==> config.mk <==
export PLATFORM = asap7
export DESIGN_NAME = icache_fill
export DESIGN_NICKNAME = d
export VERILOG_FILES = /design/src/rtl/vc16_pkg.sv /design/src/rtl/qspi_phy.sv /design/src/rtl/icache_fill.sv
export SDC_FILE = /design/constraint.sdc
export NUM_CORES = 1
export LEC_CHECK = 0
export ABC_AREA = 1
export BUFFER_PORTS_ARGS = -buffer_cell BUFx2_ASAP7_75t_R
export CAP_MARGIN = 5
export CORE_ASPECT_RATIO = 2
export CORE_UTILIZATION = 40
export CORNER = BC
export DETAILED_ROUTE_END_ITERATION = 7
export PLACE_DENSITY = 0.7
export SLEW_MARGIN = 20
export SYNTH_ARGS = -nofsm -noshare
export SYNTH_HDL_FRONTEND = slang
export SYNTH_HIERARCHICAL = 1
export SYNTH_MINIMUM_KEEP_SIZE = 0
export SYNTH_SLANG_ARGS = --single-unit
==> constraint.sdc <==
# times in ps, capacitances in fF
create_clock -name clk -period 750 [get_ports clk]
set_input_delay 37.5 -clock clk [delete_from_list [all_inputs] [get_ports clk]]
set_output_delay 37.5 -clock clk [all_outputs]
set_load 1 [all_outputs]
==> src/rtl/vc16_pkg.sv <==
// Shared types and constants for the instruction-side quad-SPI line fill.
package vc16_pkg;

  typedef enum logic [2:0] {
    ST_IDLE,
    ST_CMD,
    ST_ADDR,
    ST_DUMMY,
    ST_DATA,
    ST_DELIVER
  } fill_state_e;

  localparam int CMD_NIBBLES  = 2;
  localparam int ADDR_NIBBLES = 6;
  localparam int ADDR_W       = 24;

  function automatic int max3(input int a, input int b, input int c);
    int m;
    m = (a > b) ? a : b;
    return (m > c) ? m : c;
  endfunction

endpackage

==> src/rtl/qspi_phy.sv <==
// Quad-SPI pin driver: nibble phase toggle, registered pin outputs and input sample strobe.
module qspi_phy (
  input  logic       clk,
  input  logic       reset,
  input  logic       active,
  input  logic       tx_oe,
  input  logic [3:0] tx_nibble,
  input  logic [3:0] spi_in,
  output logic       spi_cs_n,
  output logic       spi_sclk,
  output logic       spi_oe,
  output logic [3:0] spi_out,
  output logic [3:0] rx_nibble,
  output logic       rx_valid,
  output logic       nib_done
);

  logic ph;
  logic ph_n;

  // A freshly selected link always starts on the low half of a nibble.
  assign ph_n = spi_cs_n ? 1'b0 : ~ph;

  always_ff @(posedge clk or negedge reset) begin
    if (!reset) begin
      ph       <= 1'b0;
      spi_cs_n <= 1'b1;
      spi_sclk <= 1'b0;
      spi_oe   <= 1'b0;
      spi_out  <= 4'h0;
    end else if (!active) begin
      ph       <= 1'b0;
      spi_cs_n <= 1'b1;
      spi_sclk <= 1'b0;
      spi_oe   <= 1'b0;
      spi_out  <= 4'h0;
    end else begin
      ph       <= ph_n;
      spi_cs_n <= 1'b0;
      spi_sclk <= ph_n;
      if (!ph_n) begin
        spi_out <= tx_oe ? tx_nibble : 4'h0;
        spi_oe  <= tx_oe;
      end
    end
  end

  assign nib_done  = ~spi_cs_n & ph;
  assign rx_valid  = nib_done & ~spi_oe;
  assign rx_nibble = spi_in;

endmodule

==> src/rtl/icache_fill.sv <==
// Icache miss line-fill engine: quad-SPI read of one line, then an unbroken nibble burst.
module icache_fill
  import vc16_pkg::*;
#(
  parameter int         LINE_LENGTH = 4,
  parameter int         PA          = 22,
  parameter logic [7:0] CMD         = 8'hEB,
  parameter int         DUMMY       = 4
) (
  input  logic                                clk,
  input  logic                                reset,
  input  logic                                pull,
  input  logic [PA-$clog2(LINE_LENGTH)-1:0]   tag,
  input  logic                                abort,
  output logic                                busy,
  output logic [3:0]                          dread,
  output logic                                wstrobe_d,
  output logic                                spi_cs_n,
  output logic                                spi_sclk,
  output logic                                spi_oe,
  output logic [3:0]                          spi_out,
  input  logic [3:0]                          spi_in,
  output fill_state_e                         state_dbg
);

  localparam int TAG_W = PA - $clog2(LINE_LENGTH);
  localparam int NIBS  = LINE_LENGTH * 2;
  localparam int LB_W  = LINE_LENGTH * 8;
  localparam int CNT_W = $clog2(max3(ADDR_NIBBLES, DUMMY, NIBS)) + 1;

  // Request handshake: pull is a one-cycle-sampled request taken only in IDLE
  // (and only without abort); busy is the acknowledgement and stays high until
  // the last wstrobe_d, during which the requester must keep tag stable.
  fill_state_e        state, state_next;
  logic [CNT_W-1:0]   cnt, cnt_next;
  logic [TAG_W-1:0]   tag_q, tag_next;
  logic [LB_W-1:0]    line_buf;

  logic               link_active;
  logic               tx_oe;
  logic [3:0]         tx_nibble;
  logic [ADDR_W-1:0]  addr_next;
  logic [ADDR_W-1:0]  addr_sh;
  logic [7:0]         cmd_sh;
  logic [3:0]         rx_nibble;
  logic               rx_valid;
  logic               nib_done;

  always_ff @(posedge clk or negedge reset) begin
    if (!reset) begin
      state    <= ST_IDLE;
      cnt      <= '0;
      tag_q    <= '0;
      line_buf <= '0;
    end else begin
      state <= state_next;
      cnt   <= cnt_next;
      tag_q <= tag_next;
      if (state == ST_DATA && rx_valid) begin
        line_buf <= {line_buf[LB_W-5:0], rx_nibble};
      end else if (state == ST_DELIVER) begin
        line_buf <= {line_buf[LB_W-5:0], 4'h0};
      end
    end
  end

  always_comb begin
    state_next = state;
    cnt_next   = cnt;
    tag_next   = tag_q;
    case (state)
      ST_IDLE: begin
        if (pull && !abort) begin
          state_next = ST_CMD;
          cnt_next   = '0;
          tag_next   = tag;
        end
      end
      ST_CMD, ST_ADDR, ST_DUMMY, ST_DATA: begin
        if (abort) begin
          state_next = ST_IDLE;
          cnt_next   = '0;
        end else if (nib_done) begin
          cnt_next = cnt + 1'b1;
          if (state == ST_CMD && cnt == CNT_W'(CMD_NIBBLES - 1)) begin
            state_next = ST_ADDR;
            cnt_next   = '0;
          end else if (state == ST_ADDR && cnt == CNT_W'(ADDR_NIBBLES - 1)) begin
            state_next = ST_DUMMY;
            cnt_next   = '0;
          end else if (state == ST_DUMMY && cnt == CNT_W'(DUMMY - 1)) begin
            state_next = ST_DATA;
            cnt_next   = '0;
          end else if (state == ST_DATA && cnt == CNT_W'(NIBS - 1)) begin
            state_next = ST_DELIVER;
            cnt_next   = '0;
          end
        end
      end
      ST_DELIVER: begin
        if (cnt == CNT_W'(NIBS - 1)) begin
          state_next = ST_IDLE;
          cnt_next   = '0;
        end else begin
          cnt_next = cnt + 1'b1;
        end
      end
      default: begin
        state_next = ST_IDLE;
        cnt_next   = '0;
      end
    endcase
  end

  // The phy registers its pins, so it is fed the nibble for the upcoming cycle.
  always_comb begin
    link_active = 1'b0;
    tx_oe       = 1'b0;
    tx_nibble   = 4'h0;
    addr_next   = ADDR_W'(tag_next) << $clog2(LINE_LENGTH);
    addr_sh     = addr_next << {cnt_next, 2'b00};
    cmd_sh      = CMD << {cnt_next[0], 2'b00};
    case (state_next)
      ST_CMD: begin
        link_active = 1'b1;
        tx_oe       = 1'b1;
        tx_nibble   = cmd_sh[7:4];
      end
      ST_ADDR: begin
        link_active = 1'b1;
        tx_oe       = 1'b1;
        tx_nibble   = addr_sh[ADDR_W-1 -: 4];
      end
      ST_DUMMY, ST_DATA: begin
        link_active = 1'b1;
      end
      default: begin
        link_active = 1'b0;
      end
    endcase
  end

  qspi_phy u_phy (
    .clk       (clk),
    .reset     (reset),
    .active    (link_active),
    .tx_oe     (tx_oe),
    .tx_nibble (tx_nibble),
    .spi_in    (spi_in),
    .spi_cs_n  (spi_cs_n),
    .spi_sclk  (spi_sclk),
    .spi_oe    (spi_oe),
    .spi_out   (spi_out),
    .rx_nibble (rx_nibble),
    .rx_valid  (rx_valid),
    .nib_done  (nib_done)
  );

  assign busy      = (state != ST_IDLE);
  assign wstrobe_d = (state == ST_DELIVER);
  assign dread     = (state == ST_DELIVER) ? line_buf[LB_W-1 -: 4] : 4'h0;
  assign state_dbg = state;

endmodule

==> asap7_excerpts/config.mk <==
# From asap7/config.mk (excerpt)
# A value set with ?= is a default, which the design's own settings replace.
export DONT_USE_CELLS          = *x1p*_ASAP7* *xp*_ASAP7*
export DONT_USE_CELLS          += SDF* ICG*
export PLACE_DENSITY ?= 0.60
export MIN_ROUTING_LAYER       ?= M2
export MIN_CLK_ROUTING_LAYER   ?= M4
export MAX_ROUTING_LAYER       ?= M7
==> asap7_excerpts/tech.lef <==
# From asap7/lef/asap7_tech_1x_201209.lef (excerpt)
LAYER M2
  TYPE ROUTING ;
  DIRECTION HORIZONTAL ;
  WIDTH 0.018 ;
  PITCH 0.045 0.036 ;
END M2
LAYER M3
  TYPE ROUTING ;
  DIRECTION VERTICAL ;
  PITCH 0.036 ;
  WIDTH 0.018 ;
END M3
LAYER M4
  TYPE ROUTING ;
  DIRECTION HORIZONTAL ;
  PITCH 0.048 ;
  WIDTH 0.024 ;
END M4
LAYER M5
  TYPE ROUTING ;
  DIRECTION VERTICAL ;
  PITCH 0.048 ;
  WIDTH 0.024 ;
END M5
LAYER M6
  TYPE ROUTING ;
  DIRECTION HORIZONTAL ;
  PITCH 0.064 ;
  WIDTH 0.032 ;
END M6
LAYER M7
  TYPE ROUTING ;
  DIRECTION VERTICAL ;
  PITCH 0.064 ;
  WIDTH 0.032 ;
  TYPE ROUTING ;
  DIRECTION VERTICAL ;
END M7
# From asap7/lef/asap7sc7p5t_28_R_1x_220121a.lef (excerpt)
SITE asap7sc7p5t
  CLASS CORE ;
  SIZE 0.054 BY 0.270 ;
END asap7sc7p5t
==> asap7_excerpts/setRC.tcl <==
# From asap7/setRC.tcl (excerpt)
# Resistance in kohm and capacitance in fF, per um of wire. Final timing uses extracted values instead.
set_layer_rc -layer M2 -resistance 4.62311E-02 -capacitance 1.84542E-01
set_layer_rc -layer M3 -resistance 3.63251E-02 -capacitance 1.53955E-01
set_layer_rc -layer M4 -resistance 2.03083E-02 -capacitance 1.89434E-01
set_layer_rc -layer M5 -resistance 1.93005E-02 -capacitance 1.71593E-01
set_layer_rc -layer M6 -resistance 1.18619E-02 -capacitance 1.76146E-01
set_layer_rc -layer M7 -resistance 1.25311E-02 -capacitance 1.47030E-01
set_wire_rc -signal -resistance 3.23151E-02 -capacitance 1.73323E-01
set_wire_rc -clock -resistance 5.13971E-02 -capacitance 1.44549E-01
==> asap7_excerpts/cells.lib <==
/* An excerpt, not the whole library; the values are those that the flow read. Cells: for some kinds
   of gate, the type with the most total area after synthesis of the first run. It also covers part
   of the worst setup path after layout of the first run. Delay tables are given for some arcs of
   that path. Of an arc's conditions, only those that set its delay on the path are kept. Further
   tables are examples, with their first few index points only. All files have the units and
   conditions of the first. Everything else is left out. */
/* asap7/lib/NLDM/asap7sc7p5t_INVBUF_RVT_FF_nldm_220122.lib.gz */
library (asap7sc7p5t_INVBUF_RVT_FF_nldm_211120) {
  delay_model : table_lookup;
  capacitive_load_unit (1,ff);
  leakage_power_unit : "1pW";
  time_unit : "1ps";
  voltage_unit : "1V";
  nom_temperature : 0;
  nom_voltage : 0.77;
  operating_conditions (PVT_0P77V_0C) {
    process : 1;
    temperature : 0;
    voltage : 0.77;
  }
  cell (INVx1_ASAP7_75t_R) {
    area : 0.04374;
    leakage_power () {
      value : 32.6162;
    }
    pin (Y) {
      direction : output;
      function : "!A";
    }
    pin (A) {
      direction : input;
      capacitance : 0.683716;
      rise_capacitance : 0.683678;
      fall_capacitance : 0.683716;
    }
  }
}
/* asap7/lib/NLDM/asap7sc7p5t_OA_RVT_FF_nldm_211120.lib.gz */
library (asap7sc7p5t_OA_RVT_FF_nldm_211120) {
  cell (OAI21x1_ASAP7_75t_R) {
    area : 0.11664;
    leakage_power () {
      value : 91.5746;
    }
    pin (Y) {
      direction : output;
      function : "(!A1 * !A2) + (!B)";
    }
    pin (A1) {
      direction : input;
      capacitance : 1.23921;
      rise_capacitance : 1.23921;
      fall_capacitance : 1.22492;
    }
    pin (A2) {
      direction : input;
      capacitance : 1.07892;
      rise_capacitance : 1.07761;
      fall_capacitance : 1.07892;
    }
    pin (B) {
      direction : input;
      capacitance : 1.37889;
      rise_capacitance : 1.37827;
      fall_capacitance : 1.37889;
    }
  }
}
/* asap7/lib/NLDM/asap7sc7p5t_SIMPLE_RVT_FF_nldm_211120.lib.gz */
library (asap7sc7p5t_SIMPLE_RVT_FF_nldm_250407) {
  lu_table_template (delay_template_7x7) {
    variable_1 : input_net_transition;
    variable_2 : total_output_net_capacitance;
  }
  cell (NAND2x1_ASAP7_75t_R) {
    area : 0.08748;
    cell_leakage_power : 73.0228;
    leakage_power () {
      value : 73.0228;
    }
    pin (Y) {
      direction : output;
      function : "(!A) + (!B)";
    }
    pin (A) {
      direction : input;
      capacitance : 1.07898;
      rise_capacitance : 1.07898;
      fall_capacitance : 1.04531;
    }
    pin (B) {
      direction : input;
      capacitance : 1.08055;
      rise_capacitance : 1.07894;
      fall_capacitance : 1.08055;
    }
  }
  cell (NAND2x2_ASAP7_75t_R) {
    area : 0.1458;
    pin (Y) {
      direction : output;
      function : "(!A) + (!B)";
      timing () {
        related_pin : "A";
        timing_sense : negative_unate;
        timing_type : combinational;
        cell_rise (delay_template_7x7) {
          index_1 ("5, 10, 20, 40, 80, 160, 320");
          index_2 ("1.44, 2.88, 5.76, 11.52, 23.04, 46.08, 92.16");
          values ( \
            "7.70223, 9.71987, 13.6363, 21.3366, 36.6264, 67.135, 128.084", \
            "9.34862, 11.3785, 15.3199, 23.0438, 38.3531, 68.8662, 129.848", \
            "12.2252, 14.6549, 18.7669, 26.515, 41.8539, 72.3806, 133.367", \
            "16.3774, 19.5022, 24.8643, 33.517, 48.88, 79.4439, 140.475", \
            "22.4811, 26.5498, 33.5988, 44.9362, 62.9085, 93.5507, 154.657", \
            "31.7285, 37.1278, 46.3945, 61.2255, 84.9883, 121.485, 183.076", \
            "46.8582, 53.7978, 65.5195, 85.1937, 116.415, 164.683, 238.864" \
          );
        }
      }
    }
    pin (A) {
      direction : input;
      capacitance : 2.09909;
      rise_capacitance : 2.09909;
      fall_capacitance : 2.03619;
    }
    pin (B) {
      direction : input;
      capacitance : 2.22176;
      rise_capacitance : 2.21795;
      fall_capacitance : 2.22176;
    }
  }
  cell (NOR2x1_ASAP7_75t_R) {
    area : 0.08748;
    cell_leakage_power : 45.8729;
    leakage_power () {
      value : 45.8729;
    }
    pin (Y) {
      direction : output;
      function : "(!A * !B)";
    }
    pin (A) {
      direction : input;
      capacitance : 1.08944;
      rise_capacitance : 1.05275;
      fall_capacitance : 1.08944;
    }
    pin (B) {
      direction : input;
      capacitance : 1.10419;
      rise_capacitance : 1.10419;
      fall_capacitance : 1.10223;
    }
  }
  cell (XNOR2x2_ASAP7_75t_R) {
    area : 0.16038;
    pin (Y) {
      direction : output;
      function : "(A * B) + (!A * !B)";
      timing () {
        related_pin : "B";
        timing_sense : negative_unate;
        timing_type : combinational;
        when : "!A";
        cell_fall (delay_template_7x7) {
          index_1 ("5, 10, 20, 40, 80, 160, 320");
          index_2 ("1.44, 2.88, 5.76, 11.52, 23.04, 46.08, 92.16");
          values ( \
            "24.56, 27.1547, 31.4057, 38.8004, 52.5193, 79.3931, 132.907", \
            "25.7601, 28.3497, 32.6001, 39.9901, 53.7281, 80.5736, 134.113", \
            "27.6704, 30.2613, 34.5213, 41.9206, 55.6373, 82.525, 136.033", \
            "30.3133, 32.8804, 37.1038, 44.4967, 58.2212, 85.0833, 138.608", \
            "34.0129, 36.5606, 40.8017, 48.1692, 61.8567, 88.7215, 142.259", \
            "38.8308, 41.4018, 45.6585, 53.0398, 66.7461, 93.5975, 147.034", \
            "44.7823, 47.3656, 51.6344, 59.0338, 72.7726, 99.6366, 153.142" \
          );
        }
      }
    }
    pin (A) {
      direction : input;
      capacitance : 1.08224;
      rise_capacitance : 1.07583;
      fall_capacitance : 1.08224;
    }
    pin (B) {
      direction : input;
      capacitance : 1.01434;
      rise_capacitance : 1.01434;
      fall_capacitance : 0.918217;
    }
  }
}
/* asap7/lib/NLDM/asap7sc7p5t_SEQ_RVT_FF_nldm_220123.lib */
library (asap7sc7p5t_SEQ_RVT_FF_nldm_220123) {
  power_lut_template (passive_power_template_7x1) {
    variable_1 : input_transition_time;
  }
  cell (DFFASRHQNx1_ASAP7_75t_R) {
    area : 0.37908;
    leakage_power () {
      value : 190.671;
    }
    pin (QN) {
      direction : output;
      function : "IQN";
    }
    pin (CLK) {
      direction : input;
      capacitance : 0.503152;
      rise_capacitance : 0.503152;
      fall_capacitance : 0.502958;
      internal_power () {
        when : "(!D * !RESETN * !SETN * !QN)";
        rise_power (passive_power_template_7x1) {
          index_1 ("5, 10");
          values ( \
            "0.3345, 0.32966" \
          );
        }
      }
    }
    pin (D) {
      direction : input;
      capacitance : 0.623429;
      rise_capacitance : 0.623429;
      fall_capacitance : 0.620511;
    }
    pin (RESETN) {
      direction : input;
      capacitance : 0.802909;
      rise_capacitance : 0.802909;
      fall_capacitance : 0.800303;
    }
    pin (SETN) {
      direction : input;
      capacitance : 1.16446;
      rise_capacitance : 1.16211;
      fall_capacitance : 1.16446;
    }
    ff (IQN,IQNN) {
      clear : "!SETN";
      clocked_on : "CLK";
      next_state : "!D";
      preset : "!RESETN";
    }
  }
}
# Word level (Yosys, flattened, before mapping)
# Index checks and enable logic that the tools add are counted.
word_totals:
  regBits: 66
  out_inout_bits: 16
  elab_cells: 77
  input_bits: 28
op_classes:
  n_reduce_logical: 13
  shift: 2
  eq_ne: 14
  n_bitwise: 5
  n_mux: 34
  add_sub_neg: 1
op_table:
  columns: ["operator", "n"]
  rows:
  - ["$mux 32", 2]
  - ["$mux 4", 12]
  - ["$mux 20", 2]
  - ["$mux 3", 8]
  - ["$shl 22x6->24", 1]
  - ["$eq 3x2->1 const B", 4]
  - ["$pmux 4 s3", 1]
  - ["$eq 3x3->1 const B", 3]
  - ["$pmux 3 s3", 1]
  - ["$eq 4x3->1 const B", 2]
  - ["$pmux 4 s2", 1]
  - ["$reduce_or 4->1", 2]
  - ["$shl 8x3->8 const A", 1]
  - ["$mux 1", 7]
  - ["$eq 3x1->1 const B", 2]
  - ["$logic_and 1x1->1", 6]
  - ["$add 4x1->4 const B", 1]
  - ["$eq 4x1->1 const B", 1]
  - ["$eq 4x2->1 const B", 1]
  - ["$logic_not 3->1", 1]
  - ["$not 1->1", 3]
  - ["$reduce_bool 3->1", 1]
  - ["$and 1x1->1", 2]
  - ["$ne 2x2->1 const B", 1]
  - ["3 further kinds", 3]

# Logic depth before layout (Yosys ltp)
# Gate-level depths: netlist of the first run.
logic_depth:
  word_depth: 15
  mapped_depth: 18

# Modules after synthesis
# The synthesis of the first run kept the hierarchy.
by_module_without_submodules:
  columns: ["mod", "area_each_um2", "cells_per_inst", "n_inst", "seq_area_each_um2"]
  rows:
  - ["icache_fill", 53.115, 390, 1, 22.366]
  - ["qspi_phy", 5.905, 49, 1, 2.654]

# Least setup slack after synthesis of the first run
# OpenSTA, ideal clock, no wires.
synth_timing:
  path_kind: "reg2reg"
  from: "register u_phy.spi_cs_n"
  to: "register u_phy.spi_out[0]"
  slack_ps: 452.9
  arrival_time_ps: 282.1
  setup_time_ps: 15.0
  path_buffers: 1
  t_required_ps: 735.0
  path_stages_with_launch: 17
  cell_sequence: "DFFASRHQNx1 > INVx1 > NOR2x1 > BUFx6f > INVx1 > NOR2x1 > NAND2x1 > INVx1 > NAND2x1 > NAND3x1 > OAI21x1 > NOR2x1 > XNOR2x2 > NAND2x1 > NOR2x1 > NAND2x1 > NAND2x1"
synth_rtl:
  columns: ["element", "line_no", "rtl"]
  rows:
  - ["start: declaration", "qspi_phy.sv:9", "output logic spi_cs_n,"]
  - ["start signal: assignment", "qspi_phy.sv:27", "spi_cs_n <= 1'b1;"]
  - ["start signal: assignment", "qspi_phy.sv:33", "spi_cs_n <= 1'b1;"]
  - ["start signal: assignment", "qspi_phy.sv:39", "spi_cs_n <= 1'b0;"]
  - ["$not 1->1 *", "qspi_phy.sv:48", "assign nib_done = ~spi_cs_n & ph;"]
  - ["$and 1x1->1 *", "qspi_phy.sv:48", null]
  - ["net nib_done", "icache_fill.sv:47", "logic nib_done;"]
  - ["$mux 3 *", "icache_fill.sv:83", "end else if (nib_done) begin"]
  - ["$mux 3 *", "icache_fill.sv:80", "if (abort) begin"]
  - ["$pmux 3 s3 *", "icache_fill.sv:71", "case (state)"]
  - ["net state_next[0]", "icache_fill.sv:34", "fill_state_e state, state_next;"]
  - ["$eq 3x2->1, or another cell as far along", "icache_fill.sv:123", "case (state_next)"]
  - ["$reduce_or 4->1 (no source line) *", null, null]
  - ["$mux 1 *", "icache_fill.sv:123", null]
  - ["net link_active", "icache_fill.sv:39", "logic link_active;"]
  - ["$ne 2x2->1 (no source line) / $mux 4 (equally long branches)", null, null]
  - ["end signal: assignment", "qspi_phy.sv:42", "spi_out <= tx_oe ? tx_nibble : 4'h0;"]
  - ["end: declaration", "qspi_phy.sv:12", "output logic [3:0] spi_out,"]
# The timed path passes the listed nets; every way through them passes the cells marked *. The select of a mux whose other input is x is not followed.
# A chain may end at the register's enable or synchronous reset.

# Final worst setup path of the first run
layout_timing:
  from: "register state[0] (netlist: state_dbg[0])"
  to: "register u_phy.spi_oe"
layout_rtl:
  columns: ["element", "line_no", "rtl"]
  rows:
  - ["start: declaration", "icache_fill.sv:34", null]
  - ["start signal: assignment", "icache_fill.sv:56", "state <= state_next;"]
  - ["$eq 3x3->1", "icache_fill.sv:71, icache_fill.sv:94", null]
  - ["$logic_and 1x1->1", "icache_fill.sv:94", "end else if (state == ST_DATA && cnt == CNT_W'(NIBS - 1)) begin"]
  - ["$mux 3", "icache_fill.sv:94", null]
  - ["$mux 3", "icache_fill.sv:91", "end else if (state == ST_DUMMY && cnt == CNT_W'(DUMMY - 1)) begin"]
  - ["$mux 3", "icache_fill.sv:88", "end else if (state == ST_ADDR && cnt == CNT_W'(ADDR_NIBBLES - 1)) begin"]
  - ["$mux 3", "icache_fill.sv:85", "if (state == ST_CMD && cnt == CNT_W'(CMD_NIBBLES - 1)) begin"]
  - ["$mux 3", "icache_fill.sv:83", null]
  - ["$mux 3", "icache_fill.sv:80", null]
  - ["$pmux 3 s3 *", "icache_fill.sv:71", null]
  - ["net state_next[0]", "icache_fill.sv:34", null]
  - ["$eq 3x2->1, or another cell as far along", "icache_fill.sv:123", null]
  - ["$reduce_or 4->1 (no source line) *", null, null]
  - ["$mux 1 *", "icache_fill.sv:123", null]
  - ["net link_active", "icache_fill.sv:39", null]
  - ["$ne 2x2->1 (no source line) / $mux 1 (equally long branches)", null, null]
  - ["end signal: assignment", "qspi_phy.sv:43", "spi_oe <= tx_oe;"]
  - ["end: declaration", "qspi_phy.sv:11", "output logic spi_oe,"]
# Marked as above.

# Cells and area after synthesis of the first run, for the excerpt's cell types
synth_cell_usage:
  columns: ["cell", "n", "total_area_um2"]
  rows:
  - ["DFFASRHQNx1", 66, 25.019]
  - ["NAND2x1", 74, 6.474]
  - ["NOR2x1", 63, 5.511]
  - ["OAI21x1", 37, 4.316]
  - ["INVx1", 67, 2.931]
  - ["NAND2x2", 8, 1.166]
  - ["XNOR2x2", 2, 0.321]
  - ["types not in the excerpt (21)", 122, 13.282]
  - ["total", 439, 59.020]

# Cell delays on the worst setup path of the routed design of the first run
# Loads are pin plus wire capacitance. Wire resistance can move a delay away from a plain table lookup.
layout_path_start:
  path_kind: "reg2reg"
  launch_clk_at_ps: 46.4
layout_path_arcs:
  columns: ["cell", "pins", "edge_in_out", "input_wire_delay_ps", "input_slew_ps", "fanout", "output_load_fF", "cell_delay_ps"]
  rows:
  - ["DFFASRHQNx1", "CLK->QN", "rise->fall", 0.0, 16.7, 8, 12.69, 77.3]
  - ["NAND2x2", "A->Y", "fall->rise", 1.2, 76.3, 5, 6.61, 34.0]
  - ["NOR2x2", "B->Y", "rise->fall", 1.3, 40.4, 10, 16.38, 32.5]
  - ["NAND2x2", "B->Y", "fall->rise", 3.5, 53.2, 23, 26.23, 53.2]
  - ["AND2x2", "B->Y", "rise->rise", 9.1, 98.5, 1, 1.42, 28.0]
  - ["OAI21x1", "B->Y", "rise->fall", 0.1, 10.6, 5, 6.66, 20.0]
  - ["NOR2x1", "B->Y", "fall->rise", 0.4, 35.0, 1, 1.07, 12.5]
  - ["XNOR2x2", "B->Y", "rise->fall", 0.1, 16.0, 3, 4.70, 31.9]
  - ["NAND2x1", "A->Y", "fall->rise", 0.4, 17.7, 5, 5.49, 24.7]
  - ["INVx1", "A->Y", "rise->fall", 0.3, 39.3, 1, 1.17, 11.5]
  - ["NAND2x1", "B->Y", "fall->rise", 0.1, 14.4, 1, 1.55, 11.4]
  - ["OAI21x1", "B->Y", "rise->fall", 0.2, 16.3, 1, 0.87, 9.4]
layout_capture:
  arrival_time_ps: 409.8
  t_required_ps: 791.4
  slack_ps: 381.7

==> impl_summary.txt, run 1 <==
----------------------------------------------------
[Status]
  Result of the run ... finished clean

[Layout]
  Share of cells above drive strength 1 ... 0.200
  Number of diodes added for antenna fixing ... 0
  # nets final ... ~570
  Area occupied by multi-input gates ... approximately 28 sq um
  Synth-to-Final Area Change ... 16.4%
  Fill cell total of the finished layout ... ~750
  Area used by sequential logic in the layout ... 25.0 sq um

[Clocking]
  Number of buffers created by CTS ... 9
  Latest clock arrival within the worst-skew pair ... ~47 ps
  Master cell of the clock root buffer ... BUFx4
  Clock net sink count ... 66
  Count of hold-fix buffers inserted at cts ... 0
  Count of buffers added by post-CTS timing repair for setup ... 0
  CTS clock-pin slew for the worst setup and hold paths ... 18 ps
  Max Buffers Root-to-Sink ... 2
  Post-CTS Resized ... 0
  Depth of the CTS H-tree ... 3
  Clock tree from TritonCTS ... done

[Timing]
  RSZ-0062 raised after global routing ... no
  Worst slew slack as a fraction of its limit ... 0.289
  Share of the clock period used by the worst path after layout ... 0.491
  Hold violation count in the final report ... 0
  Min Hold Slack ... 2.24 ps
  Worst Max-Slew Pin Slew ... 228 ps
  Max-slew violation count ... 0
  Final number of setup-violating endpoints ... 0
  Post-route clock skew ... approximately 3.5 ps
  Total negative setup slack ... 0 ps
  Fmax achieved ... 2710 MHz
  Min Clock Period, post-route ... 368 ps

[Routing]
  Routed wire length on M3 ... 647 um
  DR top layer ... M5
  Count of vias placed by the detailed router ... 3,724
  Number of violations reported at the end of detailed-routing iteration 0 ... 109
  Vias/cell ... 5.55
  Post-route DRC violation count ... 0
  Count of nets left with antenna violations after detail routing ... 0
  Routed length on M4 ... 55 um
  DR pass1 iterations ... 3
  Post-detailed-routing wire length ... 1050 um
  Detailed-routing wirelength on M2 ... 309 um
  Post-DR wirelength/cell ... 1.57 um

[Die]
  DIE AREA ... slightly above 200 sq um
  Num ports ... 44
  Placeable Area ... roughly 150 sq um
  Initial cell density of the core ... 0.407
  Die width ... 10.6 um
  Die H ... 19.2 um
  Total number of placement rows ... 63

[Worst hold path]
  Cell depth of the worst min-delay path ... 3
  Class of the most critical hold timing path ... input port to flop
  End of the worst hold path ... tag_q[1]
  Hold Crit Start ... tag[1]

[Critical path]
  Depth of the critical timing path with buffers and inverters included ... 11
  Worst stage delay on the critical path ... 77 ps
  Type of the worst setup path ... flop to flop
  Nature of the critical path endpoint ... flop
  Series of cell instances along the critical path ... NAND2x2 -> NOR2x2 -> NAND2x2 -> AND2x2 -> OAI21x1 -> NOR2x1 -> XNOR2x2 -> NAND2x1 -> INVx1 -> NAND2x1 -> OAI21x1
  Crit path buffers/inverters ... 1
  Endpoint of the worst register-to-register path ... u_phy/spi_oe
  Critical path launch point type ... flop
  Count of cells along the worst register-to-register path ... 11
  Reg2reg setup slack ... 382 ps
  Required time of the worst setup path ... 791 ps
  Arr. time, crit path ... 410 ps
  CP max-delay cell ... DFFASRHQNx1
  Critical path's top delay family ... simple AND/OR/NAND/NOR gates
  Startpoint of the worst register-to-register path ... state_dbg[0]
  Worst Path Max Fanout ... 23

[Power]
  Power density cells ... 4150 mW/mm^2
  VDD IR-drop max ... 0.00136 V
  Leak Pwr ... 33.5 nW

[Global routing]
  Overall global routing resource usage ... 0.0675
  Number of global-route vias before repair ... 3,718
  GR Overflow Total ... 0
  Pin count of the biggest net entering global routing ... 67
  Global-route wire length before repair ... 1720 um

[Placement]
  Port Buffer Count ... between 40 and 50
  Placer's final routability congestion estimate ... 0.528
  Final HPWL DP ... approximately 840 um

[Synth]
  Count of different cell masters after synthesis ... 28
  Cell taking the most area after synthesis ... DFFASRHQNx1
  Synth top area cells ... DFFASRHQNx1, NAND2x1, NOR2x1
  Number of instances in the synthesized netlist ... 439
  Top cell type's share of synthesized area ... 0.424
  Per-instance average area after synthesis ... 0.134 sq um
  Netlist area before placement ... approximately 59 sq um
  Sequential element share of the synthesized area ... 0.424
  Synthesis warning total ... 33
  Synth Register Bits ... 66

[Flow run]
  Maximum capacitance violations ... 0

----------------------------------------------------
==> sequential cells by signal, summed over array words and instances (netlist names) <==
name	flops
cnt	4
u_phy/ph	1
tag_q	20
u_phy/spi_oe	1
state_dbg	3
u_phy/spi_cs_n	1
line_buf	32
u_phy/spi_out	4
==> worst max path at each step <==
stage	from	to	slack (ps)
6_report	state_dbg[0]	u_phy/spi_oe	382
5_1_grt	state_dbg[0]	u_phy/spi_oe	370
4_1_cts	state_dbg[0]	u_phy/spi_oe	386
3_5_place_dp	abort	u_phy/spi_oe	377
3_3_place_gp	abort	u_phy/spi_oe	382
2_1_floorplan	u_phy/spi_cs_n	u_phy/spi_out[0]	453
==> cells by family (layout without fill, tap and decap cells) <==
kind of cell | after synthesis | count (layout) | share of synthesized area
simple gates | 176 | 176 | 0.295
xor+xnor | 4 | 4 | 0.0109
compound gates | 94 | 94 | 0.171
other cells | 2 | 66 | 0.00148
flops | 66 | 66 | 0.424
buf+inv | 97 | 139 | 0.0968
==> placed cells by master (no fill, tap or decap), types with 2 or more instances in the layout <==
master and instances:
NOR3x1 3, OA21x2 16, NAND2x2 8, OAI21x1 37, AO21x1 22, XOR2x2 2, AO32x1 4, BUFx4 9
INVx5 3, TIEHIx1 66, AOI21x1 14, INVx2 3, BUFx8 2, OR4x1 2, NAND3x1 15, XNOR2x2 2
DFFASRHQNx1 66, INVx1 67, AND3x1 2, OR2x2 2, INVx3 5, NOR2x1 63, NAND2x1 74, NOR2x2 4
BUFx2 46, AND2x2 3, INVx4 2
==> power breakdown <==
| part | leakage [nW] | total (mW) | switching [mW] | internal (mW) |
|---|---|---|---|---|
| registers | 7.03 | 0.103 | 0.00652 | 0.0963 |
| clock network | 1.51 | 0.105 | 0.0521 | 0.0533 |
| logic | 25.0 | 0.0766 | 0.0509 | 0.0257 |
| total | 33.5 | 0.285 | 0.110 | 0.175 |
==> layout make-up <==
type / count / area share
Multi-Input combinational cell: 274 / 0.411
Sequential cell: 66 / 0.364
Tap cell: 126 / 0.0535
Inverter: 76 / 0.0520
Timing Repair Buffer: 47 / 0.0501
Tie cell: 66 / 0.0420
Clock buffer: 12 / 0.0219
Clock inverter: 4 / 0.00552
==> Yosys cell counts <==
| cell | number |
|---|---|
| OA21x2 | 16 |
| XOR2x2 | 2 |
| INVx2 | 3 |
| AND2x2 | 3 |
| AO32x1 | 4 |
| BUFx3 | 4 |
| AND3x1 | 2 |
| DFFASRHQNx1 | 66 |
| NAND2x1 | 74 |
| NOR3x1 | 3 |
| OAI21x1 | 37 |
| OR2x2 | 2 |
| INVx1 | 67 |
| NOR2x1 | 63 |
| OR4x1 | 2 |
| NAND2x2 | 8 |
| OAI22x1 | 1 |
| INVx4 | 2 |
| NAND3x1 | 15 |
| BUFx2 | 11 |
| XNOR2x2 | 2 |
| BUFx6f | 5 |
| NOR2x2 | 4 |
| INVx3 | 4 |
| AOI21x1 | 14 |
| AO21x1 | 22 |
| TIEHIx1 | 2 |
| BUFx12f | 1 |
==> metal layers <==
metal | GRT usage | up-vias
M7 | 0 | -
M6 | 0 | 0
M5 | 0.0247 | 0
M4 | 0.0203 | 37
M3 | 0.167 | 117
M2 | 0.111 | 2086
M1 | - | 1484
==> stage by stage <==
step           area (sq um)  power, mW  std cells  setup WS [ps]  utilization
2_1_floorplan          61.8      0.170        503            453            -
3_3_place_gp           66.6      0.181        652            382        0.459
3_5_place_dp           66.6      0.182        652            377        0.459
4_1_cts                68.5      0.286        668            386        0.472
5_1_grt                68.7      0.294        671            370        0.473
6_report               68.7      0.285        671            382        0.473
==> worst min-delay path: stages <==
cell and delay [ps]:
BUFx2 11, OAI21x1 10, INVx1 5
Note: power is estimated with default switching activity, not from simulation.
==> run 2: changes to the inputs <==
--- a/config.mk
+++ b/config.mk
@@ -12,7 +12,7 @@
 export CORE_UTILIZATION = 40
 export CORNER = BC
 export DETAILED_ROUTE_END_ITERATION = 7
-export PLACE_DENSITY = 0.7
+export PLACE_DENSITY = 0.72
 export SLEW_MARGIN = 20
 export SYNTH_ARGS = -nofsm -noshare
 export SYNTH_HDL_FRONTEND = slang
==> constraint.sdc (replaced) <==
# times in ps, capacitances in fF
create_clock -name clk -period 335 [get_ports clk]
set_input_delay 16.75 -clock clk [delete_from_list [all_inputs] [get_ports clk]]
set_output_delay 16.75 -clock clk [all_outputs]
set_load 1 [all_outputs]
==> run 2 against run 1 <==
- the flow now finishes with violations (negative hold slack)
- wire length grew 4.8%
- global-route usage is 0.41 points higher
- clock skew decreased by 0.22 ps
- first-iteration DRC count shrank 30%
- combinational power up 140%
- via count is 6.4% higher
- clock-buffer cell count unchanged
- critical endpoint is now u_phy/spi_out[0]
- largest cell class unchanged
==> impl_summary.txt, run 2 (synthesis results as in run 1) <==
----------------------------------------------------
[Layout]
  Number of diodes added for antenna fixing ... 0 (unchanged)
  Registers with the highest flip-flop counts ... line_buf: 32 flops, tag_q: 20 flops
  Fill cell total of the finished layout ... 755 (+0.40%)
  Post-route cell area ... 72.1 sq um (+5.0%)
  Most common library cell in the layout ignoring fill and taps ... BUFx2
  # nets final ... 610 (+7.4%)
  Commonest cells after routing, fill and taps aside ... BUFx2, NAND2x1, INVx1
  Largest reg by FF count ... line_buf
  Synth-to-Final Area Change ... 22.2%
  Non-filler instance count after layout ... 713 (+6.3%)
  Share of cells above drive strength 1 ... 0.257 (+0.0572)
  Number of flip-flops under the largest register name ... 32 (unchanged)

[Critical path]
  Worst Path Max Fanout ... 8 (-65%)
  Type of the worst setup path ... flop to flop
  Critical path launch point type ... flop
  CP max-delay cell ... DFFASRHQNx1
  Series of cell instances along the critical path ... INVx4 -> NOR2x1 -> NAND2x1 -> INVx1 -> NAND2x1 -> AOI21x1 -> OAI21x1 -> INVx3 -> NAND2x1 -> AOI21x1 -> OAI21x1 -> INVx1 -> NOR2x1 -> NAND2x1 -> NAND2x1
  Cell repeated most along the worst path ... NAND2x1
  Arr. time, crit path ... 343 ps (-66 ps)
  Required time of the worst setup path ... 371 ps (-420 ps)
  Worst stage delay on the critical path ... 68 ps (-10 ps)
  Nature of the critical path endpoint ... flop

[Global routing]
  Overall global routing resource usage ... 0.0716 (+0.00415)
  Global-route wire length before repair ... 1820 um (+6.2%)
  Pin count of the biggest net entering global routing ... 54 (-19%)
  GR Overflow Total ... 0 (unchanged)
  Number of global-route vias before repair ... 4,001 (+7.6%)

[Die]
  Num ports ... 44 (unchanged)
  Die H ... 19.2 um (unchanged)
  Die width ... 10.6 um (unchanged)
  Initial cell density of the core ... 0.407 (unchanged)
  Total number of placement rows ... 63 (unchanged)
  Placeable Area ... 145 sq um (unchanged)
  DIE AREA ... 203 sq um (unchanged)

[Placement]
  Placer's final routability congestion estimate ... 0.536 (+1.3%)
  Placed cell count ... 659 (+1.1%)
  Port Buffer Count ... 43 (unchanged)
  Final HPWL DP ... 863 um (+3.2%)
  Area after DPL ... 67.2 sq um (+1.0%)

[Routing]
  Count of nets left with antenna violations after detail routing ... 0 (unchanged)
  Post-detailed-routing wire length ... 1100 um (+4.8%)
  Post-DR wirelength/cell ... 1.55 um (-1.4%)
  Post-route DRC violation count ... 0 (unchanged)
  Number of violations reported at the end of detailed-routing iteration 0 ... 76 (-30%)
  Vias/cell ... 5.56 (+0.17%)
  Count of vias placed by the detailed router ... 3,964 (+6.4%)
  DR pass1 iterations ... 2 (-1)

[Worst hold path]
  Class of the most critical hold timing path ... input port to async pin

[Timing]
  Fmax achieved ... 3250 MHz (+20%)
  Max-slew violation count ... 0 (unchanged)
  Hold violation count in the final report ... 12 (+12)
  Share of the clock period used by the worst path after layout ... 0.918 (+0.426)
  Min Clock Period, post-route ... 307 ps (-61.0 ps)
  Total negative setup slack ... 0 ps (unchanged)
  Final number of setup-violating endpoints ... 0 (unchanged)
  Min Hold Slack ... -3.82 ps (-6.06 ps)
  Post-route clock skew ... 3.27 ps (-0.215 ps)
  Worst slew slack as a fraction of its limit ... 0.406 (+0.118)
  Worst Max-Slew Pin Slew ... 190 ps (-37.7 ps)
  RSZ-0062 raised after global routing ... no

[Status]
  Result of the run ... finished with violations
  Violations in the final reports ... negative hold slack

[Power]
  P_int ... 401 uW (+130%)
  Sequential fraction of design power ... 0.354 (-0.007)
  Power density cells ... 9010 mW/mm^2 (+120%)
  Sw frac ... 0.383 (-0.00179)
  Share of power burned in the clock network ... 0.364 (-0.006)
  VDD IR-drop max ... 0.00229 V (+69%)
  Leak Pwr ... 35.7 nW (+6.7%)
  P_sw ... 248 uW (+130%)
  Comb power frac ... 0.283 (+0.014)

[Clocking]
  Master cell of the clock root buffer ... BUFx4
  Max Buffers Root-to-Sink ... 2 (unchanged)
  CTS clock-pin slew for the worst setup and hold paths ... 17 ps (about the same)
  Count of buffers added by post-CTS timing repair for setup ... 0 (unchanged)
  Clock tree from TritonCTS ... done
  Number of buffers created by CTS ... 9 (unchanged)
  Latest clock arrival within the worst-skew pair ... 47 ps (about the same)
  Post-CTS Resized ... 0 (unchanged)
  Depth of the CTS H-tree ... 3 (unchanged)
  Clock net sink count ... 66 (unchanged)

[Flow run]
  Maximum capacitance violations ... 0 (unchanged)

----------------------------------------------------
-- run 2: cell type report --
| cell class | count | area [sq um] | share of cell area |
|---|---|---|---|
| Clock buffer | 12 | 1.50 | 0.0208 |
| Clock inverter | 4 | 0.583 | 0.00809 |
| Inverter | 76 | 3.57 | 0.0495 |
| Multi-Input combinational cell | 274 | 28.2 | 0.391 |
| Sequential cell | 66 | 25.0 | 0.347 |
| Tap cell | 126 | 3.67 | 0.0510 |
| Tie cell | 66 | 2.89 | 0.0400 |
| Timing Repair Buffer | 89 | 6.66 | 0.0924 |
-- run 2: power by group through the flow --
stage / clock [mW] / combinational (mW) / sequential (mW)
finish: 0.236 / 0.184 / 0.230
global route: 0.248 / 0.192 / 0.230
CTS: 0.240 / 0.184 / 0.230
detailed placement: 0 / 0.174 / 0.235
global placement: 0 / 0.173 / 0.235
floorplan: 0 / 0.152 / 0.229
-- run 2: what timing repair did --
action | in CTS | in global routing
hold buffers | 38 | 0
endpoints found under the hold margin | 22 | 0
setup endpoints to repair | 0 | 0
-- run 2: metrics by stage --
step                utilization  hold WS (ps)  setup slack (ps)  total power [mW]
floorplan                     -         -9.04              37.9             0.381
global placement          0.463          33.3              32.6             0.408
detailed placement        0.463          33.3              31.6             0.409
CTS                       0.497          1.86              27.8             0.653
global route              0.497         0.187              13.2             0.671
finish                    0.497         -3.82              27.6             0.649
-- run 2: path summary, 6_finish.rpt --
path                              start          endpoint  slack, ps  cells after the start
setup reg to reg           state_dbg[2]  u_phy/spi_out[0]         28                     15
setup / recovery           state_dbg[2]  u_phy/spi_out[0]         28                     15
max in group asynchronous         reset      line_buf[23]        266                      2
min in group clk                 tag[4]          tag_q[4]          4                      5
hold reg to reg                tag_q[3]          tag_q[3]         39                      1
hold / removal                    reset       line_buf[4]         -4                      1
-- run 2: routing by layer --
layer  vias to the layer above  routed length [um]  part of all wire  track usage
M1                        1568                   -                 -            -
M2                        2200                 317              0.29        0.116
M3                         147                 665              0.60        0.173
M4                          49                  58             0.053       0.0205
M5                           0                  60             0.054       0.0348
M6                           0                   0                 0            0
M7                           -                   0                 0            0
-- run 2: worst max-delay path: cells and delay by family (launching register included) --
family          cells  cell delay, ps
flops               1              68
simple gates        7              92
compound gates      4              71
buf+inv             4              60
==> run 3: changes to the inputs <==
--- a/config.mk
+++ b/config.mk
@@ -12,7 +12,7 @@
 export CORE_UTILIZATION = 40
 export CORNER = BC
 export DETAILED_ROUTE_END_ITERATION = 7
-export PLACE_DENSITY = 0.72
+export PLACE_DENSITY = 0.62
 export SLEW_MARGIN = 20
 export SYNTH_ARGS = -nofsm -noshare
 export SYNTH_HDL_FRONTEND = slang
==> run 3 against run 2 <==
- the flow now finishes without violations
- die area unchanged
- global-route usage is 0.18 points lower
- flip-flop and latch count did not move
==> impl_summary.txt, run 3 (synthesis results as in run 1) <==
----------------------------------------------------
[Status]
  Result of the run ... finished clean

[Routing]
  Routed wire length on M3 ... 669 um (+0.60%)
  Post-route DRC violation count ... 0 (unchanged)
  Count of vias placed by the detailed router ... 3,845 (-3.0%)
  Post-detailed-routing wire length ... 1090 um (-1.2%)
  Vias/cell ... 5.39 (-3.1%)
  Count of nets left with antenna violations after detail routing ... 0 (unchanged)
  Post-DR wirelength/cell ... 1.53 um (-1.3%)
  Routed length on M4 ... 50 um (-14%)
  DR pass1 iterations ... 3 (+1)
  Number of violations reported at the end of detailed-routing iteration 0 ... 89 (+17%)
  Detailed-routing wirelength on M2 ... 333 um (+5.0%)

[Placement]
  Port Buffer Count ... 43 (unchanged)
  Placer's final routability congestion estimate ... 0.528 (-1.4%)
  Placed cell count ... 660 (+0.15%)
  Final HPWL DP ... 848 um (-1.7%)

[Power]
  Power density cells ... 8800 mW/mm^2 (-2.3%)
  Total power after layout ... 633 uW (-2.5%)
  Leak Pwr ... 35.8 nW (+0.26%)
  VDD IR-drop max ... 0.00376 V (+64%)

[Global routing]
  GR Overflow Total ... 0 (unchanged)
  Pin count of the biggest net entering global routing ... 58 (+7.4%)
  Overall global routing resource usage ... 0.0698 (-0.00178)
  Global-route wire length before repair ... 1780 um (-2.1%)
  Number of global-route vias before repair ... 4,022 (+0.52%)

[Layout]
  Number of flip-flops under the largest register name ... 32 (unchanged)
  Area used by sequential logic in the layout ... 25.0 sq um (unchanged)
  Share of cells above drive strength 1 ... 0.259 (+0.00126)
  Most common library cell in the layout ignoring fill and taps ... BUFx2
  Commonest cells after routing, fill and taps aside ... BUFx2, NAND2x1, INVx1
  Largest reg by FF count ... line_buf
  Registers with the highest flip-flop counts ... line_buf: 32 flops, tag_q: 20 flops
  Area occupied by multi-input gates ... 28.2 sq um (unchanged)
  Fill cell total of the finished layout ... 769 (+1.9%)
  # nets final ... 612 (+0.33%)
  Number of diodes added for antenna fixing ... 0 (unchanged)
  Non-filler instance count after layout ... 714 (+0.14%)
  Synth-to-Final Area Change ... 21.8%

[Timing]
  Final number of setup-violating endpoints ... 0 (unchanged)
  Fmax achieved ... 3270 MHz (+0.36%)
  Max-slew violation count ... 0 (unchanged)
  RSZ-0062 raised after global routing ... no
  Worst slew slack as a fraction of its limit ... 0.599 (+0.192)
  Worst Max-Slew Pin Slew ... 128 ps (-61.6 ps)
  Min Clock Period, post-route ... 306 ps (-1.11 ps)
  Post-route clock skew ... 2.77 ps (-0.503 ps)
  Hold violation count in the final report ... 0 (-12)
  Share of the clock period used by the worst path after layout ... 0.914 (-0.00333)
  Total negative setup slack ... 0 ps (unchanged)
  Min Hold Slack ... 4.27 ps (+8.09 ps)

[Clocking]
  Clock tree from TritonCTS ... done
  Master cell of the clock root buffer ... BUFx4
  CTS clock-pin slew for the worst setup and hold paths ... 16 ps (-2 ps)
  Number of buffers created by CTS ... 9 (unchanged)
  Clock net sink count ... 66 (unchanged)
  Depth of the CTS H-tree ... 3 (unchanged)
  Count of buffers added by post-CTS timing repair for setup ... 0 (unchanged)
  Max Buffers Root-to-Sink ... 2 (unchanged)
  Latest clock arrival within the worst-skew pair ... 47 ps (about the same)

[Die]
  Placeable Area ... 145 sq um (unchanged)
  Die width ... 10.6 um (unchanged)
  Num ports ... 44 (unchanged)
  Initial cell density of the core ... 0.407 (unchanged)
  DIE AREA ... 203 sq um (unchanged)
  Total number of placement rows ... 63 (unchanged)
  Die H ... 19.2 um (unchanged)

[Flow run]
  Maximum capacitance violations ... 0 (unchanged)

[Critical path]
  Critical path launch point type ... flop
  Type of the worst setup path ... flop to flop
  Worst Path Max Fanout ... 8 (unchanged)
  Nature of the critical path endpoint ... flop
  Arr. time, crit path ... 339 ps (-5 ps)
  Required time of the worst setup path ... 368 ps (-3 ps)

[Worst hold path]
  Class of the most critical hold timing path ... input port to async pin

----------------------------------------------------
run 3: final timing paths:
path	start	endpoint	slack (ps)	depth (start not counted)
max in group asynchronous	reset	tag_q[8]	252	3
hold / removal	reset	line_buf[5]	4	2
min in group clk	tag[5]	tag_q[5]	5	5
setup reg to reg	state_dbg[1]	u_phy/spi_out[3]	29	14
hold reg to reg	tag_q[3]	tag_q[3]	40	1
setup / recovery	state_dbg[1]	u_phy/spi_out[3]	29	14
run 3: stage by stage:
stage,utilization,area [sq um],worst slack (ps)
2_1_floorplan,-,61.8,37.9
3_3_place_gp,0.464,67.3,32.6
3_5_place_dp,0.464,67.3,31.6
4_1_cts,0.495,71.9,27.4
5_1_grt,0.495,71.9,12.6
6_report,0.495,71.9,28.7
run 3: cell type report:
class | instances | share of cell area
Tie cell | 66 | 0.0401
Inverter | 76 | 0.0497
Clock buffer | 14 | 0.0229
Multi-Input combinational cell | 274 | 0.392
Tap cell | 126 | 0.0511
Sequential cell | 66 | 0.348
Clock inverter | 1 | 0.00122
Timing Repair Buffer | 91 | 0.0949
run 3: routing by layer:
layer,share of wire,vias to the layer above,track usage
M6,0,0,0
M7,0,-,0
M4,0.046,42,0.0185
M3,0.61,123,0.173
M5,0.032,0,0.0267
M1,-,1571,-
M2,0.31,2109,0.116
run 3: repair_timing:
action / in CTS / in global routing
hold endpoints to repair: 58 / 0
resized for setup: 0 / 0
hold buffers: 39 / 0
run 3: power by group:
group | leakage [nW] | internal, mW | switching [mW]
Sequential | 7.03 | 0.216 | 0.0137
Combinational | 27.4 | 0.0663 | 0.116
Clock | 1.37 | 0.120 | 0.101
run 3: worst max-delay path: stages (launching register included):
cell and delay, ps:
DFFASRHQNx1 70, NAND2x1 30, NOR2x1 27, NAND2x1 15, OA21x2 18, OAI21x1 28
INVx3 22, NOR2x1 14, NOR2x1 12, OAI21x1 9, NAND2x1 9, INVx1 8
NOR2x1 9, NAND2x1 9, NAND2x1 9
